**src/rtl/if_fetch_unit.sv**
```systemverilog
// Instruction fetch stage: PC generation, single-outstanding imem read handshake,
// and a small prefetch FIFO presenting {pc, instr} to ID on a valid/ready interface.
module if_fetch_unit #(
    parameter int unsigned       ADDR_W   = 16,
    parameter int unsigned       DEPTH    = 4,
    parameter logic [ADDR_W-1:0] RESET_PC = '0
) (
    input  logic              clk,
    input  logic              rst,
    output logic              imem_req,
    output logic [ADDR_W-1:0] imem_addr,
    input  logic              imem_ack,
    input  logic [15:0]       imem_rdata,
    output logic              id_valid,
    output logic [15:0]       id_instr,
    output logic [ADDR_W-1:0] id_pc,
    input  logic              id_ready,
    input  logic              redirect,
    input  logic [ADDR_W-1:0] redirect_pc
);
    localparam int unsigned      PTR_W   = $clog2(DEPTH);
    localparam int unsigned      OCC_W   = PTR_W + 1;
    localparam logic [OCC_W-1:0] DEPTH_V = OCC_W'(DEPTH);

    typedef enum logic [1:0] {IDLE, REQ, DROP} state_t;

    state_t            state;
    logic [ADDR_W-1:0] fetch_pc;
    logic [ADDR_W-1:0] drop_addr;
    logic [OCC_W-1:0]  occ;
    logic [OCC_W-1:0]  occ_next;
    logic [PTR_W-1:0]  rd_ptr;
    logic [PTR_W-1:0]  wr_ptr;
    logic [15:0]       instr_q [DEPTH];
    logic [ADDR_W-1:0] pc_q    [DEPTH];
    logic              xfer;
    logic              push;
    logic              pop;
    logic              has_room;

    assign xfer     = imem_req & imem_ack;
    assign push     = xfer & (state == REQ) & ~redirect;
    assign pop      = id_valid & id_ready & ~redirect;
    assign occ_next = occ + OCC_W'(push) - OCC_W'(pop);
    assign has_room = occ_next < DEPTH_V;

    // While dropping, the address of the abandoned request must stay on the bus.
    assign imem_addr = (state == DROP) ? drop_addr : fetch_pc;

    always_comb begin
        id_valid = (occ != '0);
        id_instr = '0;
        id_pc    = '0;
        if (id_valid) begin
            id_instr = instr_q[rd_ptr];
            id_pc    = pc_q[rd_ptr];
        end
    end

    always_ff @(posedge clk) begin
        if (push) begin
            instr_q[wr_ptr] <= imem_rdata;
            pc_q[wr_ptr]    <= fetch_pc;
        end
    end

    always_ff @(posedge clk or posedge rst) begin
        if (rst) begin
            state     <= IDLE;
            imem_req  <= 1'b0;
            fetch_pc  <= RESET_PC;
            drop_addr <= RESET_PC;
            occ       <= '0;
            rd_ptr    <= '0;
            wr_ptr    <= '0;
        end else if (redirect) begin
            fetch_pc <= redirect_pc;
            occ      <= '0;
            rd_ptr   <= '0;
            wr_ptr   <= '0;
            imem_req <= 1'b1;
            // A request still in flight must be completed and its data discarded.
            if (imem_req && !imem_ack) begin
                state <= DROP;
                if (state == REQ) begin
                    drop_addr <= fetch_pc;
                end
            end else begin
                state <= REQ;
            end
        end else begin
            occ <= occ_next;
            if (push) begin
                wr_ptr   <= wr_ptr + PTR_W'(1);
                fetch_pc <= fetch_pc + ADDR_W'(1);
            end
            if (pop) begin
                rd_ptr <= rd_ptr + PTR_W'(1);
            end
            case (state)
                IDLE: begin
                    if (has_room) begin
                        state    <= REQ;
                        imem_req <= 1'b1;
                    end
                end
                REQ: begin
                    if (xfer && !has_room) begin
                        state    <= IDLE;
                        imem_req <= 1'b0;
                    end
                end
                DROP: begin
                    if (xfer) begin
                        state <= REQ;
                    end
                end
                default: begin
                    state    <= IDLE;
                    imem_req <= 1'b0;
                end
            endcase
        end
    end

endmodule
```
**config.mk**
```make
export PLATFORM = ihp-sg13g2
export DESIGN_NAME = if_fetch_unit
export DESIGN_NICKNAME = d
export VERILOG_FILES = /design/src/rtl/if_fetch_unit.sv
export SDC_FILE = /design/constraint.sdc
export NUM_CORES = 1
export LEC_CHECK = 0
export ABC_CLOCK_PERIOD_IN_PS = 1120
export BUFFER_PORTS_ARGS = -buffer_cell sg13g2_buf_2
export CAP_MARGIN = 20
export CORE_MARGIN = 24
export CORE_UTILIZATION = 34
export CTS_BUF_LIST = sg13g2_buf_8
export DETAILED_ROUTE_END_ITERATION = 8
export PLACE_DENSITY = 0.52
export SLEW_MARGIN = 5
export SYNTH_ARGS = -nofsm -noshare
export SYNTH_HDL_FRONTEND = slang
export SYNTH_SLANG_ARGS = --single-unit
```
**constraint.sdc**
```tcl
create_clock -name clk -period 1.12 [get_ports clk]
set_input_delay 0.056 -clock clk [delete_from_list [all_inputs] [get_ports clk]]
set_output_delay 0.056 -clock clk [all_outputs]
set_load 0.005 [all_outputs]
```
==> impl_metrics.tcl, run 1 <==
set metrics [dict create \
    routed-via-count 5468 \
    drt_iter0_drc 217 \
    clkSinkCount 170 \
    yosys.area_share.simple_pct 7.43 \
    cts.reportedPaths.clkPinSlew_ps 30 \
    arrival_ps 1120 \
    r2r-end "fetch_pc[14]" \
    drive_above_1_share_pct 25.5 \
    r2r_cells 9 \
    worst-path-buf-inv 4 \
    setup_tns_ps -2310 \
    synth.distinct_cells 36 \
    dieArea_sq_um 66500 \
    p_total_mw 18.8 \
    maxCapViolCount 0 \
    fillerInstances 2371 \
    antennaDiodeCount 0 \
    portBuffers 86 \
    critPathMaxStageDelay_ps 200 \
    timing.final.ws_setup_ps -57.8 \
    synth_comb_area_leader "multiplexers" \
    cp-end-kind "output pin" \
    ys_seq_area_share_pct 55.6 \
    max_slew_margin_pct 90.4 \
    core_area_sq_um 42800 \
    wire_per_inst_um 29.4 \
    crit_start "state[1]" \
    power.density_nw_per_um2 930 \
    grt_max_degree 17 \
    crit_family "buffers and inverters" \
    die_w_um 258 \
    ys_warn_count 1 \
    finalCritPeriodShare_pct 105 \
    cp_max_fo 8 \
    vias_per_cell 5.56 \
    rsz0062_at_grt "true" \
    syn_area_sq_um 15000 \
    fin_crit_ps 1180 \
    antenna_found_initial 0 \
    drv_fanout 1 \
    row_count 54 \
    worst_slew_pin_slew_ps 241 \
    clock-skew-final_ps 5.93 \
    routed.top_layer "Metal5" \
    metal3_length_um 13600 \
    n_tap_cell 0 \
    clock_path_buffers 3 \
    critPathRequiredTime_ps 1060 \
    io_pins 87 \
    dp_hpwl_um 21400 \
    start_util_pct 35.0 \
    cp-endpoint "imem_addr[12]" \
    leakage_nw 1580 \
    clockRootBuffer "buf_8" \
    grt_overflow 0 \
    violations "fanout limit, setup timing" \
    synth_xor_area_share_pct 2.23 \
    crit_type "reg2out" \
    track_usage_pct 5.87 \
    clk_latency_ps 310 \
    ys_ff_latch 170 \
    ant_nets 0 \
    syn-instance-count 604 \
    r2r_slack_ps -50 \
    tritoncts "done" \
    critical_path.slowest_cell "dfrbpq_2" \
    r2r_start "state[1]" \
    hold_path.class "in2reg" \
    htree_levels 5 \
    worstHoldPathCells 4 \
    status "finished with violations" \
    cts-buffers-inserted 49 \
    wl_metal2_um 15000 \
    drc 0 \
    path_depth 6 \
    synth-compound-area-share_pct 2.24 \
    critPathLaunchType "register" \
    grt_pass1_wl_um 44100 \
    drtPass1Iterations 4 \
    nNetsFinal 1013 \
    finalMaxSlewViolations 0 \
    crit_chain "buf_8 -> nor2b_2 -> buf_8 -> buf_16 -> mux2_1 -> buf_2" \
    grt_pass1_vias 6161 \
    wirelength_um 28900 \
    cp_common_cell "buf_8" \
    fmax_mhz 849 \
    setup_viol 83 \
    routed-wl-metal4_um 335 \
    hold_violations 0 \
    place_congestion 0.496 \
    synth_mux_area_share_pct 26.8 \
    syn_area_per_cell_sq_um 24.8 \
    vdd_ir_drop_max_mv 20.0 \
    dieHeight_um 258 \
    areaGrowthSynthToFinish_pct 35.2 \
]
timing repair:
action,in CTS,in global routing
cloned,0,0
endpoints found under the hold margin,82,0
hold buffers,33,0
pin swaps,21,28
endpoints found under the setup margin,104,202
resized for setup,69,54
setup buffers,19,13
per-layer routing:
layer   vias up  GRT usage (%)
Metal1     2937              -
Metal2     2470           13.5
Metal4        4         0.0656
Metal5        -              0
Metal3       57           10.2
cells in the final DEF (no fill, tap or decap), types with 4 or more instances in the layout:
master         instances
a21oi_1                4
and2_1                33
and2_2                 5
buf_1                 59
buf_16                23
buf_2                 96
buf_4                  6
buf_8                 85
dfrbpq_1             165
dfrbpq_2               5
dlygate4sd3_1         33
inv_1                 18
mux2_1               152
mux4_1                32
nand2_1               27
nand2_2                8
nand3_1                7
nor2_1                 7
nor2_2                 4
nor2b_1                4
nor3_2                 4
nor4_2                 5
o21ai_1               28
tiehi                128
xnor2_1               13
xor2_1                10
logic make-up (layout without fill, tap and decap cells):
kind of cell / count (synthesis) / in the layout
compound gates: 36 / 36
xor+xnor: 23 / 23
buf+inv: 67 / 320
flops: 170 / 170
mux: 186 / 186
other cells: 1 / 128
simple gates: 121 / 121
worst register-to-register path: stages, from the launching register on:
cell      delay (ps)
dfrbpq_2         190
buf_8             80
buf_4             70
buf_8             70
nor2b_2           60
nand3_1          130
buf_8            130
nor4_2           100
xor2_1           130
mux2_1           100
power breakdown:
group	internal [mW]	switching (mW)
combinational	2.18	1.12
clock	3.23	1.84
sequential	10.0	0.452
metrics by stage:
stage                     utilization, %  area [sq um]  setup WS [ps]  cells  hold WS [ps]
after floorplan                        -         15900           6.17    731           155
after global placement              40.1         17100          -40.5    862           227
after detailed placement            40.1         17100          -42.0    862           225
after CTS                           45.9         19700          -99.3    973          1.29
after global routing                47.3         20200           -147    984          18.3
final                               47.3         20200          -57.8    984          22.9
sequential cells by signal, indices dropped and copies added, names as in the netlist:
signal / count
state: 2
occ: 3
imem_req: 1
fetch_pc: 16
instr_q: 64
drop_addr: 16
wr_ptr: 2
rd_ptr: 2
pc_q: 64
worst min path at each step:
stage	from	to
after floorplan	redirect_pc[0]	fetch_pc[0]
after global placement	redirect_pc[4]	fetch_pc[4]
after detailed placement	redirect_pc[1]	fetch_pc[1]
after CTS	id_ready	rd_ptr[1]
after global routing	id_ready	rd_ptr[1]
final	id_ready	rd_ptr[1]
cell usage after synthesis, drive strengths merged:
| library cell | number | area, sq um |
|---|---|---|
| or3 | 1 | 12.7 |
| nand3b | 1 | 12.7 |
| nor3 | 4 | 43.5 |
| mux2 | 154 | 2800 |
| dfrbpq | 170 | 8330 |
| a22oi | 1 | 10.8 |
| a21o | 2 | 25.4 |
| tiehi | 1 | 7.26 |
| o21ai | 28 | 254 |
| nand4 | 2 | 21.8 |
| inv | 8 | 43.5 |
| xor2 | 10 | 145 |
| or4 | 1 | 14.5 |
| mux4 | 32 | 1220 |
| or2 | 3 | 30.8 |
| and2 | 38 | 345 |
| and4 | 3 | 43.5 |
| nand2 | 35 | 261 |
| nand2b | 2 | 23.6 |
| nor4 | 7 | 98.0 |
| nand3 | 7 | 63.5 |
| a21oi | 5 | 45.4 |
| nor2b | 6 | 54.4 |
| nor2 | 11 | 87.1 |
| xnor2 | 13 | 189 |
| buf | 59 | 793 |
cell type report:
cell class / count / area [sq um] / area share [%]
clock inverters: 10 / 54.4 / 0.269
repair buffers: 253 / 3820 / 18.9
tie cells: 128 / 929 / 4.59
inverters: 8 / 43.5 / 0.215
flip-flops and latches: 170 / 8340 / 41.2
multi-input cells: 366 / 5910 / 29.2
clock buffers: 49 / 1160 / 5.71
(Power assumes the default switching activity.)
==> run 2: changes to the inputs <==
--- a/config.mk
+++ b/config.mk
@@ -5,14 +5,14 @@
 export SDC_FILE = /design/constraint.sdc
 export NUM_CORES = 1
 export LEC_CHECK = 0
-export ABC_CLOCK_PERIOD_IN_PS = 1120
+export ABC_CLOCK_PERIOD_IN_PS = 1300
 export BUFFER_PORTS_ARGS = -buffer_cell sg13g2_buf_2
 export CAP_MARGIN = 20
 export CORE_MARGIN = 24
 export CORE_UTILIZATION = 34
 export CTS_BUF_LIST = sg13g2_buf_8
 export DETAILED_ROUTE_END_ITERATION = 8
-export PLACE_DENSITY = 0.52
+export PLACE_DENSITY = 0.5
 export SLEW_MARGIN = 5
 export SYNTH_ARGS = -nofsm -noshare
 export SYNTH_HDL_FRONTEND = slang
==> constraint.sdc (replaced) <==
create_clock -name clk -period 1.3 [get_ports clk]
set_input_delay 0.065 -clock clk [delete_from_list [all_inputs] [get_ports clk]]
set_output_delay 0.065 -clock clk [all_outputs]
set_load 0.005 [all_outputs]
==> run 2 against run 1 <==
Net effect: the flow finishes with violations (fanout limit); non-clock buffer count decreased by 41; sequential share of layout area increased by 3.3 points; routed wire length is 0.97% higher; clock skew barely moved; combinational power fell by 25%; power decreased by 16%; hold slack improved by 12 ps; largest cell class unchanged; highest routed layer is now Metal4.
==> impl_metrics.tcl, run 2 (synthesized netlist as in run 1, its figures left out) <==
set metrics [dict create \
    status "finished with violations" \
    violations "fanout limit" \
    n_tap_cell 0 \
    crit_chain "buf_2 -> nor2b_2 -> buf_2 -> buf_8 -> mux2_1 -> buf_2" \
    clkSinkCount 170 \
    wire_per_inst_um 31.0 \
    dp_hpwl_um 21800 \
    cts.reportedPaths.clkPinSlew_ps 30 \
    layout_commonest_cell "dfrbpq_1" \
    most-common-layout-cells "166 x dfrbpq_1, 152 x mux2_1, 128 x tiehi" \
    leakage_nw 1640 \
    drv_fanout 1 \
    hold_path.class "in2reg" \
    post_layout_nonfiller_instances 943 \
    portBuffers 86 \
    crit_family "buffers and inverters" \
    fin_area_sq_um 18700 \
    drive_above_1_share_pct 21.7 \
    max_slew_margin_pct 87.7 \
    crit_type "reg2out" \
    finalCritPeriodShare_pct 96.4 \
    reg.largest.list "instr_q: 64 flops, pc_q: 64 flops" \
    core_area_sq_um 42800 \
    pre_cts_slack_ps -63.0 \
    worstHoldPathCells 3 \
    grt_pass1_vias 5962 \
    row_count 54 \
    areaGrowthSynthToFinish_pct 25.2 \
    r2r_slack_ps 70 \
    critPathRequiredTime_ps 1240 \
    io_pins 87 \
    cts-buffers-inserted 49 \
    r2r-end "fetch_pc[14]" \
    drc 0 \
    start_util_pct 35.0 \
    worst_slew_pin_slew_ps 308 \
    min_from "imem_ack" \
    hold_end "state[0]" \
    rsz0062_at_grt "true" \
    power.density_nw_per_um2 846 \
    clock-skew-final_ps 6.16 \
    dp.cells 840 \
    cp_common_cell "buf_2" \
    setup_viol 0 \
    r2r_cells 8 \
    worst-path-buf-inv 4 \
    use_metal2_pct 14.2 \
    nNetsFinal 972 \
    final_util_pct 43.8 \
    critPathMaxStageDelay_ps 180 \
    fmax_mhz 798 \
    use_metal4_pct 0.0328 \
    critical_path.slowest_cell "dfrbpq_1" \
    fillerInstances 2486 \
    routed-via-count 5241 \
    timing.final.ws_setup_ps 47.4 \
    cp-end-kind "output pin" \
    dieHeight_um 258 \
    place_area_sq_um 16700 \
    vias_per_cell 5.56 \
    drtPass1Iterations 4 \
    grt.busiest_layer "Metal2" \
    critPathLaunchType "register" \
    finalMaxSlewViolations 0 \
    metal3_usage_pct 10.0 \
    setup_tns_ps 0 \
    drt_iter0_drc 163 \
    tritoncts "done" \
    wirelength_um 29200 \
    clockRootBuffer "buf_8" \
    maxCapViolCount 0 \
    antennaDiodeCount 0 \
    hold_violations 0 \
    grt_max_degree 17 \
    track_usage_pct 5.95 \
    cp_max_fo 6 \
    place_congestion 0.494 \
    htree_levels 5 \
    fin_crit_ps 1250 \
    vdd_ir_drop_max_mv 8.84 \
    grt_pass1_wl_um 44500 \
    r2r_start "state[1]" \
    clock_path_buffers 3 \
    ant_nets 0 \
    dieArea_sq_um 66500 \
    die_w_um 258 \
    clk_latency_ps 310 \
    arrival_ps 1190 \
    grt_overflow 0 \
    antenna_found_initial 0 \
]
-- run 2: changes by cell type in the layout (fill, tap and decap cells not counted), sizes merged --
cell	before	now
dlygate4sd3	33	32
buf	269	229
-- run 2: power breakdown --
part           internal (mW)  switching, mW  total, mW
clock                   2.78           1.58       4.36
sequential              8.62          0.416       9.03
combinational           1.59          0.879       2.47
total                   13.0           2.87       15.9
-- run 2: stage by stage --
step,hold slack [ps],total power [mW]
CTS,8.07,15.9
floorplan,164,10.6
global placement,235,11.4
finish,34.6,15.9
detailed placement,235,11.4
global route,33.2,16.5
-- run 2: worst max-delay path by stage --
| stage | cells after the start | endpoint | start | slack, ps |
|---|---|---|---|---|
| 5_1_grt | 6 | imem_addr[5] | state[1] | -40 |
| 2_1_floorplan | 7 | pc_q[2][12] | state[1] | 170 |
| 3_3_place_gp | 5 | drop_addr[2] | state[1] | -80 |
| 3_5_place_dp | 5 | drop_addr[0] | imem_req | -60 |
| 4_1_cts | 5 | imem_addr[8] | state[1] | 6 |
| 6_report | 6 | imem_addr[7] | state[1] | 50 |
-- run 2: cell type report --
cell class	instances	area, sq um	share of cell area, %
Multi-Input combinational cell	366	5820	31.0
Timing Repair Buffer	212	2410	12.8
Sequential cell	170	8340	44.5
Tie cell	128	929	4.96
Inverter	8	43.5	0.232
Clock buffer	49	1160	6.17
Clock inverter	10	54.4	0.290
-- run 2: what timing repair did --
item                                    in CTS  in global routing
endpoints found under the hold margin       80                  0
hold buffers                                32                  0
setup buffers                                5                  7
endpoints found under the setup margin      51                 76
gates cloned                                 0                  0
pin swaps                                    1                  0
gates resized for setup                     10                 26
-- run 2: worst min-delay path: cells and delay by family --
| family | cells | cell delay (ps) |
|---|---|---|
| buf+inv | 1 | 100 |
| compound gates | 2 | 130 |
-- run 2: metal layers --
layer	wire (um)	vias up
Metal3	13300	21
Metal5	0	-
Metal1	-	2841
Metal4	147	0
Metal2	15700	2379
==> run 3: changes to the inputs <==
--- a/config.mk
+++ b/config.mk
@@ -5,14 +5,14 @@
 export SDC_FILE = /design/constraint.sdc
 export NUM_CORES = 1
 export LEC_CHECK = 0
-export ABC_CLOCK_PERIOD_IN_PS = 1300
-export BUFFER_PORTS_ARGS = -buffer_cell sg13g2_buf_2
+export ABC_CLOCK_PERIOD_IN_PS = 1360
 export CAP_MARGIN = 20
 export CORE_MARGIN = 24
 export CORE_UTILIZATION = 34
 export CTS_BUF_LIST = sg13g2_buf_8
 export DETAILED_ROUTE_END_ITERATION = 8
-export PLACE_DENSITY = 0.5
+export DONT_BUFFER_PORTS = 1
+export PLACE_DENSITY = 0.47
 export SLEW_MARGIN = 5
 export SYNTH_ARGS = -nofsm -noshare
 export SYNTH_HDL_FRONTEND = slang
==> constraint.sdc (replaced) <==
create_clock -name clk -period 1.36 [get_ports clk]
set_input_delay 0.068 -clock clk [delete_from_list [all_inputs] [get_ports clk]]
set_output_delay 0.068 -clock clk [all_outputs]
set_load 0.005 [all_outputs]
==> run 3 against run 2 <==
Net effect: non-clock buffer count decreased by 85; sequential share of layout area increased by 2.2 points; the run still ends with fanout limit unresolved; hold slack got worse by 12 ps; routed wire length decreased by 0.58%; register-to-register slack improved by 20 ps; critical path type is now reg2reg; final cell count decreased by 9.0%; setup slack improved by 43 ps; via count decreased by 5.7%.
==> impl_metrics.tcl, run 3 (synthesized netlist as in run 1, its figures left out) <==
set metrics [dict create \
    grt_max_degree 37 \
    r2r_slack_ps 90 \
    tritoncts "done" \
    multiInputGateArea_sq_um 5810 \
    timing.final.ws_setup_ps 90.0 \
    clock_path_buffers 3 \
    drc 0 \
    hold_violations 0 \
    drt_iter0_drc 145 \
    clkSinkCount 170 \
    final_util_pct 41.7 \
    clk_latency_ps 310 \
    p_clk_share_pct 27.9 \
    status "finished with violations" \
    grt_overflow 0 \
    critPathMaxStageDelay_ps 330 \
    wirelength_um 29000 \
    die_w_um 258 \
    vias_per_cell 5.76 \
    arrival_ps 1450 \
    fin_crit_ps 1270 \
    crit_type "reg2reg" \
    cts.reportedPaths.clkPinSlew_ps 30 \
    reg.largest.list "instr_q: 64 flops, pc_q: 64 flops" \
    crit_chain "nand2_2 -> or2_2 -> or4_2 -> buf_2 -> mux2_1" \
    n_tap_cell 0 \
    critPathRequiredTime_ps 1540 \
    track_usage_pct 5.87 \
    setup_tns_ps 0 \
    drv_fanout 1 \
    r2r_start "state[0]" \
    layout_commonest_cell "dfrbpq_1" \
    drive_above_1_share_pct 11.9 \
    grt_pass1_vias 5629 \
    routed-via-count 4944 \
    dp_hpwl_um 21400 \
    min_from "imem_ack" \
    grt_pass1_wl_um 43200 \
    clock-skew-final_ps 9.68 \
    io_pins 87 \
    power.density_nw_per_um2 833 \
    internal_power_mw 12.2 \
    areaGrowthSynthToFinish_pct 19.2 \
    ant_nets 0 \
    p_switching_mw 2.66 \
    holdWs_ps 22.3 \
    place_congestion 0.487 \
    switching_share_pct 17.9 \
    cts-buffers-inserted 49 \
    cp-end-kind "register" \
    antennaDiodeCount 0 \
    leakage_nw 1680 \
    dieHeight_um 258 \
    finalCritPeriodShare_pct 93.4 \
    vdd_ir_drop_max_mv 6.74 \
    nNetsFinal 887 \
    start_util_pct 35.0 \
    worstHoldPathCells 4 \
    clockRootBuffer "buf_8" \
    max_slew_margin_pct 88.9 \
    r2r_cells 5 \
    htree_levels 5 \
    wire_per_inst_um 33.8 \
    core_area_sq_um 42800 \
    fillerInstances 2526 \
    cp_max_fo 7 \
    pre_cts_slack_ps 87.0 \
    power_frac_seq_pct 58.0 \
    most-common-layout-cells "170 x dfrbpq_1, 152 x mux2_1, 128 x tiehi" \
    critPathLaunchType "register" \
    drtPass1Iterations 4 \
    hold_path.class "in2reg" \
    row_count 54 \
    combPwrFrac_pct 14.1 \
    dieArea_sq_um 66500 \
    maxCapViolCount 0 \
    critical_path.slowest_cell "or4_2" \
    setup_viol 0 \
    fmax_mhz 787 \
    r2r-end "pc_q[0][2]" \
    antenna_found_initial 0 \
    hold_end "imem_req" \
    worst_slew_pin_slew_ps 278 \
    seqCellArea_sq_um 8330 \
    portBuffers 0 \
    violations "fanout limit" \
    finalMaxSlewViolations 0 \
]
[run 3: critical path: cells and delay by family, from the launching register on]
family | cells | cell delay (ps)
buf+inv | 1 | 170
mux | 1 | 150
simple gates | 3 | 610
flops | 1 | 230
[run 3: power groups by stage]
stage / Sequential [mW] / Combinational [mW] / Clock, mW
after CTS: 8.63 / 2.12 / 4.23
after global placement: 8.66 / 1.99 / 0
final: 8.62 / 2.10 / 4.15
after detailed placement: 8.69 / 2.00 / 0
after global routing: 8.71 / 2.31 / 4.46
after floorplan: 8.52 / 1.66 / 0
[run 3: stage by stage]
stage / area (sq um) / cells / power (mW)
6_report: 17800 / 858 / 14.9
5_1_grt: 17800 / 858 / 15.5
4_1_cts: 17700 / 845 / 15.0
3_5_place_dp: 15800 / 747 / 10.7
3_3_place_gp: 15800 / 747 / 10.6
2_1_floorplan: 15900 / 731 / 10.2
[run 3: area by class of cell]
| type | instances | area share (%) |
|---|---|---|
| clock buffers | 49 | 6.48 |
| inverters | 8 | 0.244 |
| repair buffers | 127 | 8.57 |
| flip-flops and latches | 170 | 46.7 |
| multi-input cells | 366 | 32.5 |
| tie cells | 128 | 5.21 |
| clock inverters | 10 | 0.305 |
[run 3: worst max-delay path by stage]
stage,start,end
2_1_floorplan,state[1],pc_q[2][12]
3_3_place_gp,state[1],pc_q[0][7]
3_5_place_dp,state[1],instr_q[3][4]
4_1_cts,rd_ptr[0],id_pc[5]
5_1_grt,state[1],drop_addr[0]
6_report,state[0],pc_q[0][2]
[run 3: per-layer routing]
| metal | global-route usage, % | routed length [um] | vias up |
|---|---|---|---|
| Metal5 | 0 | 0 | - |
| Metal4 | 0 | 232 | 0 |
| Metal3 | 10.1 | 13500 | 37 |
| Metal2 | 13.8 | 15300 | 2237 |
| Metal1 | - | - | 2670 |
[run 3: repair_timing]
item,in CTS,in global routing
endpoints found under the setup margin,27,42
gates resized for setup,4,9
hold buffers,39,0
setup buffers,0,7
hold endpoints to repair,90,0
pin swaps,0,3
